## config.mk

```make
export PLATFORM = ihp-sg13g2
export DESIGN_NAME = gen_job_scheduler
export DESIGN_NICKNAME = d
export VERILOG_FILES = /design/src/rtl/gen_sched_pkg.sv /design/src/rtl/gen_job_fifo.sv /design/src/rtl/gen_job_scheduler.sv
export SDC_FILE = /design/constraint.sdc
export NUM_CORES = 1
export LEC_CHECK = 0
export ABC_AREA = 0
export BUFFER_PORTS_ARGS = -buffer_cell sg13g2_buf_2
export CAP_MARGIN = 25
export CORE_MARGIN = 24
export CORE_UTILIZATION = 45
export DETAILED_ROUTE_END_ITERATION = 10
export PLACE_DENSITY_LB_ADDON = 0.12
export SYNTH_ARGS = -nofsm -noshare
export SYNTH_HDL_FRONTEND = slang
export SYNTH_HIERARCHICAL = 1
export SYNTH_SLANG_ARGS = --single-unit
```

## constraint.sdc

```tcl
create_clock -name _clock -period 1.53 [get_ports _clock]
set_clock_uncertainty 0.05 [all_clocks]
set_input_delay 0.306 -clock _clock [delete_from_list [all_inputs] [get_ports _clock]]
set_output_delay 0.306 -clock _clock [all_outputs]
set_load 0.02 [all_outputs]
```

## src/rtl/gen_sched_pkg.sv

```systemverilog
// rtl/gen_sched_pkg.sv - shared types and constants for the generator job scheduler
//
// Purpose: FSM state encoding, the default job record layout and the width of
// the completed-job counter. No ports (package).

package gen_sched_pkg;

  localparam int DONE_CNT_W = 16;
  localparam int DEF_WIDTH  = 32;
  localparam int DEF_TAG_W  = 8;

  typedef enum logic [1:0] {
    IDLE,
    LAUNCH,
    RUN
  } state_t;

  // Default job record. The scheduler builds an equivalent record sized by its
  // own WIDTH/TAG_W parameters and hands it to the FIFO as a type parameter.
  typedef struct packed {
    logic signed [DEF_WIDTH-1:0] arg0;
    logic signed [DEF_WIDTH-1:0] arg1;
    logic signed [DEF_WIDTH-1:0] arg2;
    logic [DEF_TAG_W-1:0]        tag;
  } job_t;

endpackage

```

## src/rtl/gen_job_fifo.sv

```systemverilog
// rtl/gen_job_fifo.sv - synchronous job FIFO with registered occupancy count
//
// Purpose: holds queued jobs in arrival order for the scheduler.
// Ports:
//   clk        in   clock, rising edge
//   rst        in   asynchronous active-high reset (empties the queue)
//   push       in   write push_data at the tail (ignored when full)
//   push_data  in   job record to enqueue
//   pop        in   drop the head entry (ignored when empty)
//   head       out  current head entry (valid only when count != 0)
//   count      out  number of stored entries, 0..DEPTH

module gen_job_fifo
  import gen_sched_pkg::*;
#(
  parameter int  DEPTH = 4,
  parameter type T     = job_t
) (
  input  logic                     clk,
  input  logic                     rst,
  input  logic                     push,
  input  T                         push_data,
  input  logic                     pop,
  output T                         head,
  output logic [$clog2(DEPTH):0]   count
);

  localparam int AW = $clog2(DEPTH);
  localparam logic [AW:0] FULL = (AW + 1)'(DEPTH);

  logic [AW-1:0] wr_ptr;
  logic [AW-1:0] rd_ptr;
  T              mem [DEPTH];
  logic          do_push;
  logic          do_pop;

  assign do_push = push && (count < FULL);
  assign do_pop  = pop && (count != '0);

  // DEPTH is a power of two, so the pointers wrap by natural overflow.
  always_ff @(posedge clk or posedge rst) begin
    if (rst) begin
      wr_ptr <= '0;
      rd_ptr <= '0;
      count  <= '0;
    end else begin
      if (do_push) wr_ptr <= wr_ptr + 1'b1;
      if (do_pop)  rd_ptr <= rd_ptr + 1'b1;
      case ({do_push, do_pop})
        2'b10:   count <= count + 1'b1;
        2'b01:   count <= count - 1'b1;
        default: count <= count;
      endcase
    end
  end

  // Storage needs no reset: entries are only read while count says they are live.
  always_ff @(posedge clk) begin
    if (do_push) mem[wr_ptr] <= push_data;
  end

  assign head = mem[rd_ptr];

endmodule

```

## src/rtl/gen_job_scheduler.sv

```systemverilog
// rtl/gen_job_scheduler.sv - queues argument triples and runs a shared generator once per job
//
// Purpose: accepts jobs into a DEPTH-entry queue, launches the generator for
// each in order, forwards its output beats downstream tagged with the job ID,
// and counts completed jobs.
// Ports:
//   _clock, _reset             clock; async active-high reset (shared with generator)
//   job_valid/job_ready        job offer handshake; job_arg0..2 argument triple
//   gen_start, gen_arg0..2     one-cycle launch pulse and arguments to the generator
//   gen_ready                  generator output ready (mirrors downstream _ready in RUN)
//   gen_valid, gen_done        generator beat valid and end-of-job indication
//   gen_out0/1                 generator data
//   _ready/_valid, _out0/1     downstream beat handshake and data
//   _out_tag                   tag of the job producing the current beat
//   _done                      idle with an empty queue
//   jobs_completed             wrapping count of finished jobs

module gen_job_scheduler
  import gen_sched_pkg::*;
#(
  parameter int WIDTH = 32,
  parameter int DEPTH = 4,
  parameter int TAG_W = 8
) (
  input  logic                    _clock,
  input  logic                    _reset,
  input  logic                    job_valid,
  output logic                    job_ready,
  input  logic signed [WIDTH-1:0] job_arg0,
  input  logic signed [WIDTH-1:0] job_arg1,
  input  logic signed [WIDTH-1:0] job_arg2,
  output logic                    gen_start,
  output logic signed [WIDTH-1:0] gen_arg0,
  output logic signed [WIDTH-1:0] gen_arg1,
  output logic signed [WIDTH-1:0] gen_arg2,
  output logic                    gen_ready,
  input  logic                    gen_valid,
  input  logic                    gen_done,
  input  logic signed [WIDTH-1:0] gen_out0,
  input  logic signed [WIDTH-1:0] gen_out1,
  input  logic                    _ready,
  output logic                    _valid,
  output logic signed [WIDTH-1:0] _out0,
  output logic signed [WIDTH-1:0] _out1,
  output logic [TAG_W-1:0]        _out_tag,
  output logic                    _done,
  output logic [DONE_CNT_W-1:0]   jobs_completed
);

  localparam int CW = $clog2(DEPTH) + 1;
  localparam logic [CW-1:0] FULL = CW'(DEPTH);

  typedef struct packed {
    logic signed [WIDTH-1:0] arg0;
    logic signed [WIDTH-1:0] arg1;
    logic signed [WIDTH-1:0] arg2;
    logic [TAG_W-1:0]        tag;
  } sched_job_t;

  state_t          state;
  state_t          state_next;
  sched_job_t      push_job;
  sched_job_t      head_job;
  logic [CW-1:0]   q_count;
  logic            push;
  logic            pop;
  logic [TAG_W-1:0] next_tag;
  logic [TAG_W-1:0] cur_tag;
  logic            job_finish;

  // Full is judged on the registered count only, so a pop in the same cycle
  // cannot open the queue early.
  assign job_ready = (q_count < FULL);
  assign push      = job_valid && job_ready;
  assign pop       = (state == LAUNCH);

  assign push_job.arg0 = job_arg0;
  assign push_job.arg1 = job_arg1;
  assign push_job.arg2 = job_arg2;
  assign push_job.tag  = next_tag;

  gen_job_fifo #(
    .DEPTH (DEPTH),
    .T     (sched_job_t)
  ) u_fifo (
    .clk       (_clock),
    .rst       (_reset),
    .push      (push),
    .push_data (push_job),
    .pop       (pop),
    .head      (head_job),
    .count     (q_count)
  );

  // Arguments come straight from the head; they only matter while gen_start is high.
  assign gen_arg0 = head_job.arg0;
  assign gen_arg1 = head_job.arg1;
  assign gen_arg2 = head_job.arg2;

  // Data is a pure pass-through; _valid qualifies it.
  assign _out0    = gen_out0;
  assign _out1    = gen_out1;
  assign _out_tag = cur_tag;

  assign job_finish = (state == RUN) && gen_done && gen_ready;

  always_ff @(posedge _clock or posedge _reset) begin
    if (_reset) begin
      state          <= IDLE;
      next_tag       <= '0;
      cur_tag        <= '0;
      jobs_completed <= '0;
    end else begin
      state <= state_next;
      if (push)       next_tag       <= next_tag + 1'b1;
      if (pop)        cur_tag        <= head_job.tag;
      if (job_finish) jobs_completed <= jobs_completed + 1'b1;
    end
  end

  always_comb begin
    state_next = state;
    gen_start  = 1'b0;
    gen_ready  = 1'b0;
    _valid     = 1'b0;
    _done      = 1'b0;
    case (state)
      IDLE: begin
        _done = (q_count == '0);
        if (q_count != '0) state_next = LAUNCH;
      end
      LAUNCH: begin
        gen_start  = 1'b1;
        state_next = RUN;
      end
      RUN: begin
        // Downstream back-pressure stalls the generator directly.
        gen_ready = _ready;
        _valid    = gen_valid;
        // A job pushed this very cycle is not yet in q_count, so it waits for IDLE.
        if (gen_done && _ready) state_next = (q_count != '0) ? LAUNCH : IDLE;
      end
      default: state_next = IDLE;
    endcase
  end

endmodule

```

[Word-level counts from Yosys, hierarchy flattened]
Memories as Yosys holds them, arrays and structs flattened.
Cells that the tools add are included.
Cells by class
  $add $sub $neg: 6
  order comparisons: 1
  eq/ne operators: 6
  muxes and demuxes: 11
  reduce and logical (&&, ||, !) cells: 11
Operators with widths (count)
  adder 16 x 1 -> 16 bit, second input constant: 1
  adder 8 x 1 -> 8 bit, second input constant: 1
  2-to-1 mux 1 bit: 7
  logical AND 1 bit: 6
  one-hot mux 2 bit (3 select lines): 1
  one-hot mux 3 bit (2 select lines): 1
  adder 2 x 1 -> 2 bit, second input constant: 2
  equality test 2 x 1 -> 1 bit, second input constant: 2
  equality test 2 bit, second input constant: 2
  2-to-1 mux 2 bit: 2
  adder 3 x 1 -> 3 bit, second input constant: 1
  logical NOT 3 bit: 1
  less-than comparator 3 bit, second input constant: 1
  nonzero test 3 bit: 1
  subtractor 3 x 1 -> 3 bit, second input constant: 1
  logical NOT 2 bit: 1
  inequality test 2 x 1 -> 1 bit, second input constant: 1
  inequality test 2 bit, second input constant: 1
  AND reduction 2 bit: 1
  nonzero test 2 bit: 1
Word-level totals
  bits in registers: 41
  RAM bits: 416
  input port bits: 166
  output and inout port bits: 189
  word-level logic and storage cells: 43
  memories kept: 1
Memory list
  u_fifo.mem: words 4, width 104, rd ports 1, clocked after Yosys merged registers in 0, wr ports 1, RTL line gen_job_fifo.sv:33  | T mem [DEPTH];

[Depth between registers and ports, before layout]
Gate-level depths: netlist (run 1).
  depth in word-level cells: 5
  gate-level depth with buffers: 8
  mapped depth without buffers: 5

[Cells and area by module]
Netlist (run 1), hierarchy kept.
By module, submodules not included
  gen_job_fifo: times used 1, cells an instance 1055, area an instance 34284.8 µm², seq. area each 20722.3 µm²
  gen_job_scheduler: times used 1, cells an instance 175, area an instance 3040.9 µm², seq. area each 1665.6 µm²

[Worst setup path after synthesis (run 1)]
No wires, ideal clock.
  path kind: input port to flip-flop
  start point: input port job_valid
  end point: memory u_fifo/mem[3][100] (netlist bit)
  library setup time: 122 ps
  arrival time: 1305 ps
  data required time: 1358 ps
  path slack: 53 ps
  stages on the path: 8
  path buffers: 3
  cells stage by stage: nor2b_1 -> nor2b_2 -> nand2_2 -> nor2_2 -> buf_8 -> buf_16 -> buf_16 -> mux2_1
On the way
  word-level cells in the longest chain between the ends: 4
RTL lines
  from (decl): RTL line gen_job_scheduler.sv:27  | input logic job_valid,
  logical AND 1 bit: RTL line gen_job_scheduler.sv:74  | assign push = job_valid && job_ready;
  logical AND 1 bit: RTL line gen_job_fifo.sv:37  | assign do_push = push && (count < FULL);
  2-to-1 mux 1 bit: RTL line gen_job_fifo.sv:59  | if (do_push) mem[wr_ptr] <= push_data;
  2-to-1 mux 1 bit (implied by the code): RTL line gen_job_fifo.sv:59
  to (decl): RTL line gen_job_fifo.sv:33
No other way between the ends.

[Worst setup path after layout (run 1)]
  start point: register u_fifo.rd_ptr[0]
  end point: output port gen_arg1[16]
On the way
  word-level cells in the longest chain between the ends: 1
RTL lines
  from (decl): RTL line gen_job_fifo.sv:32  | logic [AW-1:0] rd_ptr;
  from (signal assigned): RTL line gen_job_fifo.sv:48  | if (do_pop) rd_ptr <= rd_ptr + 1'b1;
  memory (4 x 104 bit)
  to (decl): RTL line gen_job_scheduler.sv:34  | output logic signed [WIDTH-1:0] gen_arg1,
No other way between the ends.

==> results.json, run 1 <==
{
  "worst-setup-path-type": "reg -> out",
  "clkPwrFrac_pct": 26.4,
  "drt-total-wl_um": 63900,
  "synth_area_leaders": "dfrbpq_1 (60%), mux2_1 (21%), mux4_1 (11%), buf_16 (1.9%), buf_8 (1.5%)",
  "netlist_top_cells_count": "dfrbpq_1 (457), mux2_1 (426), mux4_1 (104), buf_1 (73), xnor2_1 (24)",
  "cts_tree": "built",
  "syn-cell-area_um2": 37300,
  "synth.top_cell.area_share_pct": 60.0,
  "path_delay_family": "buffers and inverters",
  "grt_first_pass_wirelength_um": 95700,
  "final_hold_viol_count": 0,
  "power_frac_seq_pct": 49.9,
  "num_rows": 75,
  "firstDrtPassIters": 4,
  "worst_slack_ns": -0.00333,
  "cts_max_level": 4,
  "drive_gt1_share_pct": 22.7,
  "cap_viol_max_count": 0,
  "hold_depth": 2,
  "required_ns": 1.17,
  "die-area_um2": 113000,
  "comb_power_share_pct": 23.7,
  "syn2layout_area_growth_pct": 28.9,
  "drt_iter0_drc": 270,
  "grt_usage_pct": 7.33,
  "drv_fanout": 1,
  "setup_violations": 1,
  "reg2reg_depth": 4,
  "status": "finished, violations left",
  "critPathCaptureType": "output port",
  "holdBufCountCts": 0,
  "rsz0062_at_grt": "true",
  "hold_start": "job_arg2[1]",
  "clk_latency_ns": 0.31,
  "slew_viol_final": 0,
  "ant_nets": 0,
  "power.switching_mw": 8.54,
  "switching_share_pct": 19.6,
  "drt-vias-per-instance": 5.56,
  "yosysWarnings": 4,
  "finalPower_mw": 43.6,
  "clock_sinks": 457,
  "crit_fanout": 7,
  "worstHoldPathType": "in -> reg",
  "gr-total-overflow": 0,
  "vias": 11000,
  "synth_top_area_cell": "dfrbpq_1",
  "vdd.ir_drop.worst_mv": 11.9,
  "cts-buffers-inserted": 75,
  "leakage_nw": 2540,
  "synthCells": 1230,
  "p_per_area_nw_per_um2": 906,
  "start_util_pct": 45.7,
  "violations": "fanout limit, setup timing",
  "cpPeakStageDelay_ns": 0.26,
  "cts_max_path_buffers": 3,
  "portBuffers": 226,
  "final_nets": 2145,
  "ys_seq_area_share_pct": 60.0,
  "holdPathEnd": "u_fifo/mem[2][9]$_DFFE_PP_",
  "place.gp.congestion": 0.532,
  "die_h_um": 336,
  "layout_min_cycle_time_ns": 1.53,
  "design_area_um2": 48100,
  "grt_pass1_vias": 12700,
  "yosysMostFrequentCell": "dfrbpq_1",
  "reg2reg_slack_ns": 0.19,
  "path_clk_slew_ns": 0.03,
  "wl_per_cell_um": 32.2,
  "grt_start_max_net_pins": 17,
  "intPower_mw": 35.0,
  "ys.flop_type": "dfrbpq_1",
  "maxSlewHeadroom_pct": 86.0,
  "synthDistinctLibCells": 33,
  "well_tap_count": 0,
  "crit_top_cell": "buf_16",
  "startpoint_type": "flip-flop",
  "worstMarginPinSlew_ns": 0.350,
  "antenna_found_initial": 0,
  "slowest_stage": "mux4_1",
  "synth-seq-cells": 457,
  "avgSynthCellArea_um2": 30.3,
  "path_cells": "buf_8, buf_16, buf_16, mux4_1, buf_2",
  "worstReg2RegEnd": "jobs_completed[15]$_DFFE_PP0P_",
  "fin_crit_sh_pct": 100,
  "r2r_start": "jobs_completed[1]$_DFFE_PP0P_",
  "place_area_um2": 43300,
  "die_w_um": 336,
  "worstPathArrival_ns": 1.18,
  "ios": 355,
  "hpwl_um": 48400,
  "drc": 0,
  "n_antenna_cell": 0,
  "fmax_mhz": 652,
  "cp_num_buf_inv": 4,
  "root_buffer": "buf_16",
  "core_um2": 81600
}
-- flip-flops by register name, indices dropped and copies added, names as in the netlist --
name            flops
state               2
jobs_completed     16
u_fifo/mem        416
u_fifo/count        3
next_tag            8
_out_tag            8
u_fifo/rd_ptr       2
u_fifo/wr_ptr       2
-- how the worst max path moves through the flow --
stage                                       startpoint                      endpoint  slack, ns  cells past startpoint
final                     u_fifo/rd_ptr[0]$_DFFE_PP0P_                  gen_arg1[16]     -0.003                      5
after global placement                       job_valid   u_fifo/mem[2][86]$_DFFE_PP_      -0.06                      9
after floorplan                              job_valid  u_fifo/mem[3][100]$_DFFE_PP_       0.05                      8
after detailed placement                     job_valid   u_fifo/mem[2][68]$_DFFE_PP_      -0.08                      9
after CTS                 u_fifo/rd_ptr[0]$_DFFE_PP0P_                  gen_arg2[12]      -0.07                      5
after global routing      u_fifo/rd_ptr[0]$_DFFE_PP0P_                  gen_arg2[12]      -0.09                      5
-- repair_timing --
action	CTS	global route
hold endpoints to repair	0	0
setup endpoints to repair	91	97
cloned	0	0
setup buffers	10	6
resized for setup	54	25
-- cell usage in the layout, fill, tap and decap left out, types with 9 or more instances in the layout --
cell      instances
buf_4            16
nand3_1           9
mux2_1          426
buf_16          125
tiehi           416
nand2_1          14
buf_1            40
buf_8            67
buf_2           231
dfrbpq_1        456
mux4_1          104
xnor2_1          24
-- routing by layer --
metal,global-route usage [%],up-vias,wire (um)
Metal1,-,6045,-
Metal2,17.6,4931,35000
Metal3,12.2,54,28700
Metal4,0.0868,0,263
Metal5,0,-,0
-- worst register-to-register path, stage by stage, from the launching register on --
cell and delay (ns):
dfrbpq_1 0.24, nand4_1 0.22, nor4_2 0.35, nand4_1 0.21, xnor2_1 0.14
-- cells by family after synthesis --
group	after synthesis	synth area share [%]
mux	530	31.3
compound gates	9	0.252
other cells	1	0.0194
xor+xnor	29	1.13
flops	457	60.0
simple gates	58	1.50
buf+inv	146	5.79
-- per-stage QoR --
| stage | hold WS, ns | utilization [%] | setup WS (ns) | setup TNS (ns) | cells |
|---|---|---|---|---|---|
| finish | 0.157 | 58.9 | -0.00333 | -0.00333 | 1985 |
| global route | 0.0991 | 58.9 | -0.0916 | -4.10 | 1985 |
| CTS | 0.0941 | 58.5 | -0.0726 | -2.67 | 1979 |
| detailed placement | 0.225 | 53.0 | -0.0755 | -8.40 | 1886 |
| global placement | 0.221 | 53.0 | -0.0607 | -8.51 | 1886 |
| floorplan | 0.208 | - | 0.0533 | 0 | 1645 |
-- cell type report --
| type | instances | area [um2] |
|---|---|---|
| fillers | 3822 | 33600 |
| inverters | 6 | 34.5 |
| tie cells | 416 | 3020 |
| flip-flops and latches | 457 | 22400 |
| repair buffers | 397 | 6150 |
| clock inverters | 1 | 5.44 |
| clock buffers | 82 | 3720 |
| multi-input cells | 626 | 12800 |
-- power groups by stage --
stage / registers, mW / clock network (mW) / logic, mW
after detailed placement: 21.9 / 0 / 9.21
final: 21.7 / 11.5 / 10.3
after global routing: 22.0 / 12.1 / 11.0
after global placement: 21.8 / 0 / 9.16
after floorplan: 21.5 / 0 / 6.94
after CTS: 21.8 / 11.6 / 10.1
Note: power is estimated with default switching activity, not from simulation.
==> run 2: changes to the inputs <==
Settings changed: CORE_UTILIZATION 45 to 35.
==> results.json, run 2 (synthesis gave the netlist of run 1 again) <==
{
  "p_per_area_nw_per_um2": 918,
  "wl_metal4_um": 102,
  "regMostFlops": "u_fifo/mem",
  "drt-metal2-wl_um": 33600,
  "hold_start": "job_arg1[10]",
  "metal3_length_um": 33600,
  "grt_start_max_net_pins": 17,
  "well_tap_count": 0,
  "r2r_start": "jobs_completed[0]$_DFFE_PP0P_",
  "cap_viol_max_count": 0,
  "fin_crit_sh_pct": 102,
  "vias": 11000,
  "worst-setup-path-type": "reg -> out",
  "antenna_found_initial": 0,
  "final_nets": 2128,
  "finalPower_mw": 43.3,
  "fmax_mhz": 642,
  "root_buffer": "buf_16",
  "die_w_um": 375,
  "layout_min_cycle_time_ns": 1.56,
  "grt_pass1_vias": 12900,
  "worstMarginPinSlew_ns": 0.368,
  "critPathLaunch": "u_fifo/rd_ptr[0]$_DFFE_PP0P_",
  "mostFrequentLayoutCells": "dfrbpq_1 (455), mux2_1 (426), tiehi (416)",
  "fillers": 5862,
  "multi_input_area_um2": 12800,
  "crit_fanout": 8,
  "final_hold_viol_count": 0,
  "ios": 355,
  "drive_gt1_share_pct": 22.4,
  "cts_max_level": 4,
  "vdd.ir_drop.worst_mv": 9.30,
  "design_area_um2": 47200,
  "wl_per_cell_um": 34.2,
  "clk_latency_ns": 0.34,
  "path_clk_slew_ns": 0.03,
  "dpl_worst_slack_ns": -0.0658,
  "portBuffers": 226,
  "required_ns": 1.17,
  "setup_violations": 20,
  "startpoint_type": "flip-flop",
  "maxSlewHeadroom_pct": 85.3,
  "drc": 0,
  "grt_usage_pct": 6.26,
  "largest_reg_flops": 416,
  "final_common_cell": "dfrbpq_1",
  "start_util_pct": 35.6,
  "die-area_um2": 140000,
  "clock_sinks": 457,
  "grt_first_pass_wirelength_um": 100000,
  "num_rows": 85,
  "die_h_um": 375,
  "ant_nets": 0,
  "hpwl_um": 50500,
  "reg2reg_slack_ns": 0.22,
  "worst_slack_ns": -0.0286,
  "worstHoldPathType": "in -> reg",
  "drt-vias-per-instance": 5.61,
  "top_regs": "u_fifo/mem (416), jobs_completed (16)",
  "slew_viol_final": 0,
  "regArea_um2": 22400,
  "status": "finished, violations left",
  "place.gp.congestion": 0.534,
  "fin_setup_tns_ns": -0.194,
  "holdBufCountCts": 0,
  "drt-total-wl_um": 67400,
  "leakage_nw": 3980,
  "cts_tree": "built",
  "n_antenna_cell": 0,
  "syn2layout_area_growth_pct": 26.4,
  "gr-total-overflow": 0,
  "cts_max_path_buffers": 3,
  "core_um2": 105000,
  "drv_fanout": 1,
  "rsz0062_at_grt": "true",
  "maxUsedRoutingLayer": "Metal4",
  "firstDrtPassIters": 4,
  "drt_iter0_drc": 341,
  "critPathCaptureType": "output port",
  "worstPathArrival_ns": 1.20,
  "place_area_um2": 42600,
  "violations": "fanout limit, setup timing",
  "cts-buffers-inserted": 75
}
run 2: worst paths after layout:
kind | endpoint | cells past startpoint
worst min register to register | jobs_completed[15]$_DFFE_PP0P_ | 1
max in group asynchronous | jobs_completed[12]$_DFFE_PP0P_ | 4
worst max-delay path | gen_arg2[26] | 5
worst max register to register | jobs_completed[7]$_DFFE_PP0P_ | 5
worst min-delay path | u_fifo/mem[0][50]$_DFFE_PP_ | 2
min in group asynchronous | _out_tag[1]$_DFFE_PP0P_ | 2
run 2: stage by stage:
step	hold WS, ns	instances	util, %
floorplan	0.208	1645	-
global placement	0.219	1877	40.6
detailed placement	0.225	1877	40.6
CTS	0.0694	1965	44.7
global route	0.0249	1968	45.0
finish	0.133	1968	45.0
run 2: power breakdown:
part / switching, mW / internal [mW] / total (mW)
registers: 1.15 / 20.6 / 21.7
clock network: 3.77 / 7.78 / 11.5
logic: 3.64 / 6.38 / 10.0
run 2: worst max-delay path: stages, from the launching register on:
cell	delay, ns
dfrbpq_2	0.22
buf_8	0.10
buf_16	0.09
buf_2	0.08
mux4_1	0.26
buf_8	0.10
run 2: layer usage:
metal | global-route usage [%] | vias up
Metal5 | 0 | -
Metal4 | 0.0148 | 0
Metal3 | 11.6 | 25
Metal2 | 13.5 | 5006
Metal1 | - | 6006
run 2: layout make-up:
cell class	count	share of cell area [%]
Sequential cell	457	47.5
Multi-Input combinational cell	626	27.1
Timing Repair Buffer	380	11.1
Clock buffer	82	7.89
Tie cell	416	6.40
Inverter	6	0.0731
Clock inverter	1	0.0115
run 2: timing repair:
item                       CTS  global route
setup endpoints to repair   96            98
gates resized for setup     59            24
setup buffers                5             4
pin swaps                    0             0
==> run 3: changes to the inputs <==
Settings changed: ABC_AREA 0 to 1.
==> results.json, run 3 <==
{
  "num_rows": 86,
  "final_common_cell": "nand2_1",
  "hpwl_um": 62100,
  "wl_per_cell_um": 26.0,
  "setup_violations": 61,
  "synth.top_cell.area_share_pct": 58.6,
  "cts_max_path_buffers": 3,
  "core_um2": 107000,
  "vdd.ir_drop.worst_mv": 28.4,
  "slew_viol_final": 0,
  "leakage_nw": 3910,
  "place_area_um2": 43800,
  "drv_fanout": 1,
  "ios": 355,
  "p_per_area_nw_per_um2": 1040,
  "worstMarginPinSlew_ns": 0.266,
  "syn2layout_area_growth_pct": 31.8,
  "firstDrtPassIters": 5,
  "fin_crit_sh_pct": 107,
  "fin_setup_tns_ns": -2.28,
  "crit_fanout": 7,
  "power_frac_seq_pct": 47.1,
  "status": "finished, violations left",
  "design_area_um2": 50400,
  "well_tap_count": 0,
  "clock_sinks": 457,
  "worstPathArrival_ns": 1.28,
  "cts_max_level": 4,
  "place.gp.congestion": 0.518,
  "drt-total-wl_um": 81100,
  "drive_gt1_share_pct": 20.3,
  "grt_first_pass_wirelength_um": 122000,
  "ant_nets": 0,
  "required_ns": 1.17,
  "cts-buffers-inserted": 75,
  "cap_viol_max_count": 0,
  "clkPwrFrac_pct": 22.1,
  "avgSynthCellArea_um2": 16.8,
  "comb_power_share_pct": 30.8,
  "synthCells": 2272,
  "startpoint_type": "flip-flop",
  "synth_area_leaders": "dfrbpq_1 (59%), nand2_1 (12%), o21ai_1 (9.9%), a21oi_1 (5.0%), a22oi_1 (3.0%)",
  "holdWs_ns": 0.144,
  "final_nets": 3278,
  "ys.flop_type": "dfrbpq_1",
  "die_w_um": 379,
  "top_regs": "u_fifo/mem (416), jobs_completed (16)",
  "start_util_pct": 35.6,
  "dp.cells": 3005,
  "n_antenna_cell": 0,
  "intPower_mw": 38.2,
  "maxSlewHeadroom_pct": 89.4,
  "largest_reg_flops": 416,
  "clk_latency_ns": 0.33,
  "final_hold_viol_count": 0,
  "regMostFlops": "u_fifo/mem",
  "power.switching_mw": 14.1,
  "vias": 16900,
  "gr-total-overflow": 0,
  "drt-vias-per-instance": 5.41,
  "layout_min_cycle_time_ns": 1.64,
  "yosysWarnings": 4,
  "critPathCaptureType": "output port",
  "drc": 0,
  "die-area_um2": 143000,
  "final_util_pct": 46.9,
  "portBuffers": 226,
  "rsz0062_at_grt": "true",
  "path_clk_slew_ns": 0.02,
  "fin_cells": 3118,
  "fmax_mhz": 611,
  "grt_pass1_vias": 17800,
  "worst_slack_ns": -0.106,
  "drt_iter0_drc": 585,
  "cts_tree": "built",
  "violations": "fanout limit, setup timing",
  "ys_seq_area_share_pct": 58.6,
  "synth_top_area_cell": "dfrbpq_1",
  "worst-setup-path-type": "reg -> out",
  "syn-cell-area_um2": 38200,
  "grt_usage_pct": 7.33,
  "synthDistinctLibCells": 27,
  "mostFrequentLayoutCells": "nand2_1 (634), dfrbpq_1 (451), o21ai_1 (418)",
  "worstHoldPathType": "in -> reg",
  "grt_start_max_net_pins": 17,
  "synth-seq-cells": 457,
  "root_buffer": "buf_16",
  "die_h_um": 379,
  "switching_share_pct": 27.0,
  "antenna_found_initial": 0,
  "yosysMostFrequentCell": "nand2_1",
  "netlist_top_cells_count": "nand2_1 (648), dfrbpq_1 (457), o21ai_1 (418), a21oi_1 (210), inv_1 (128)"
}
==> run 3: cell count changes in the layout (fill, tap and decap cells not counted), moves of 91 or more <==
cell	previous run	this run
nand2_1	14	634
mux2_1	426	8
o21ai_1	2	418
inv_1	6	126
a21oi_1	2	119
buf_1	34	148
mux4_1	104	0
a22oi_1	3	105
a21oi_2	0	91
==> run 3: metal layers <==
layer	vias up	global-route usage (%)	wire length (um)
Metal5	-	0	0
Metal4	0	0.0441	665
Metal3	147	13.0	38700
Metal2	7571	16.6	41600
Metal1	9155	-	-
==> run 3: cell families (layout without fill, tap and decap cells) <==
| kind of cell | after synthesis | in the layout | synth area share [%] |
|---|---|---|---|
| xor+xnor | 25 | 25 | 0.949 |
| mux | 8 | 8 | 0.380 |
| compound gates | 733 | 733 | 17.9 |
| flops | 457 | 457 | 58.6 |
| buf+inv | 358 | 789 | 8.88 |
| other cells | 1 | 416 | 0.0190 |
| simple gates | 690 | 690 | 13.3 |
==> run 3: what timing repair did <==
item	4_1_cts	5_1_grt
setup buffers	14	21
gates resized for setup	299	68
hold buffers	0	0
pin swaps	73	77
endpoints found under the setup margin	96	195
==> run 3: path summary, 6_finish.rpt <==
| path | from | end | slack, ns | cells after the start |
|---|---|---|---|---|
| min in group asynchronous | _reset | jobs_completed[14]$_DFFE_PP0P_ | 0.29 | 2 |
| hold / removal | job_valid | next_tag[0]$_DFFE_PP0P_ | 0.14 | 3 |
| setup / recovery | u_fifo/rd_ptr[0]$_DFFE_PP0P_ | gen_arg1[22] | -0.11 | 8 |
| setup reg to reg | u_fifo/count[2]$_DFFE_PP0P_ | u_fifo/mem[3][9]$_DFFE_PP_ | 0.14 | 11 |
| max in group asynchronous | _reset | jobs_completed[1]$_DFFE_PP0P_ | 0.85 | 3 |
| hold reg to reg | u_fifo/mem[0][61]$_DFFE_PP_ | u_fifo/mem[0][61]$_DFFE_PP_ | 0.23 | 2 |
==> run 3: layout make-up <==
| class | instances | area (um2) |
|---|---|---|
| clock inverters | 1 | 5.44 |
| clock buffers | 82 | 3720 |
| repair buffers | 576 | 7520 |
| inverters | 130 | 724 |
| flip-flops and latches | 457 | 22400 |
| multi-input cells | 1456 | 13000 |
| fillers | 6309 | 57000 |
| tie cells | 416 | 3020 |
==> run 3: critical path, cell delays in order, from the launching register on <==
cell and delay [ns]:
dfrbpq_2 0.22, inv_4 0.05, buf_16 0.09, buf_16 0.07, buf_16 0.07, buf_16 0.07, nand2_1 0.05, a22oi_1 0.18
buf_2 0.16
==> run 3: metrics by stage <==
stage          total power, mW  worst slack, ns
2_1_floorplan             32.0            0.220
3_3_place_gp              37.4          -0.0522
3_5_place_dp              37.6           -0.138
4_1_cts                   52.3           -0.162
5_1_grt                   55.1           -0.232
6_report                  52.4           -0.106
==> run 3: power by group through the flow <==
stage	clock, mW	sequential, mW	combinational, mW
2_1_floorplan	0	24.1	7.87
3_3_place_gp	0	24.6	12.8
3_5_place_dp	0	24.7	13.0
4_1_cts	11.8	24.7	15.9
5_1_grt	12.2	25.0	17.8
6_report	11.6	24.7	16.1
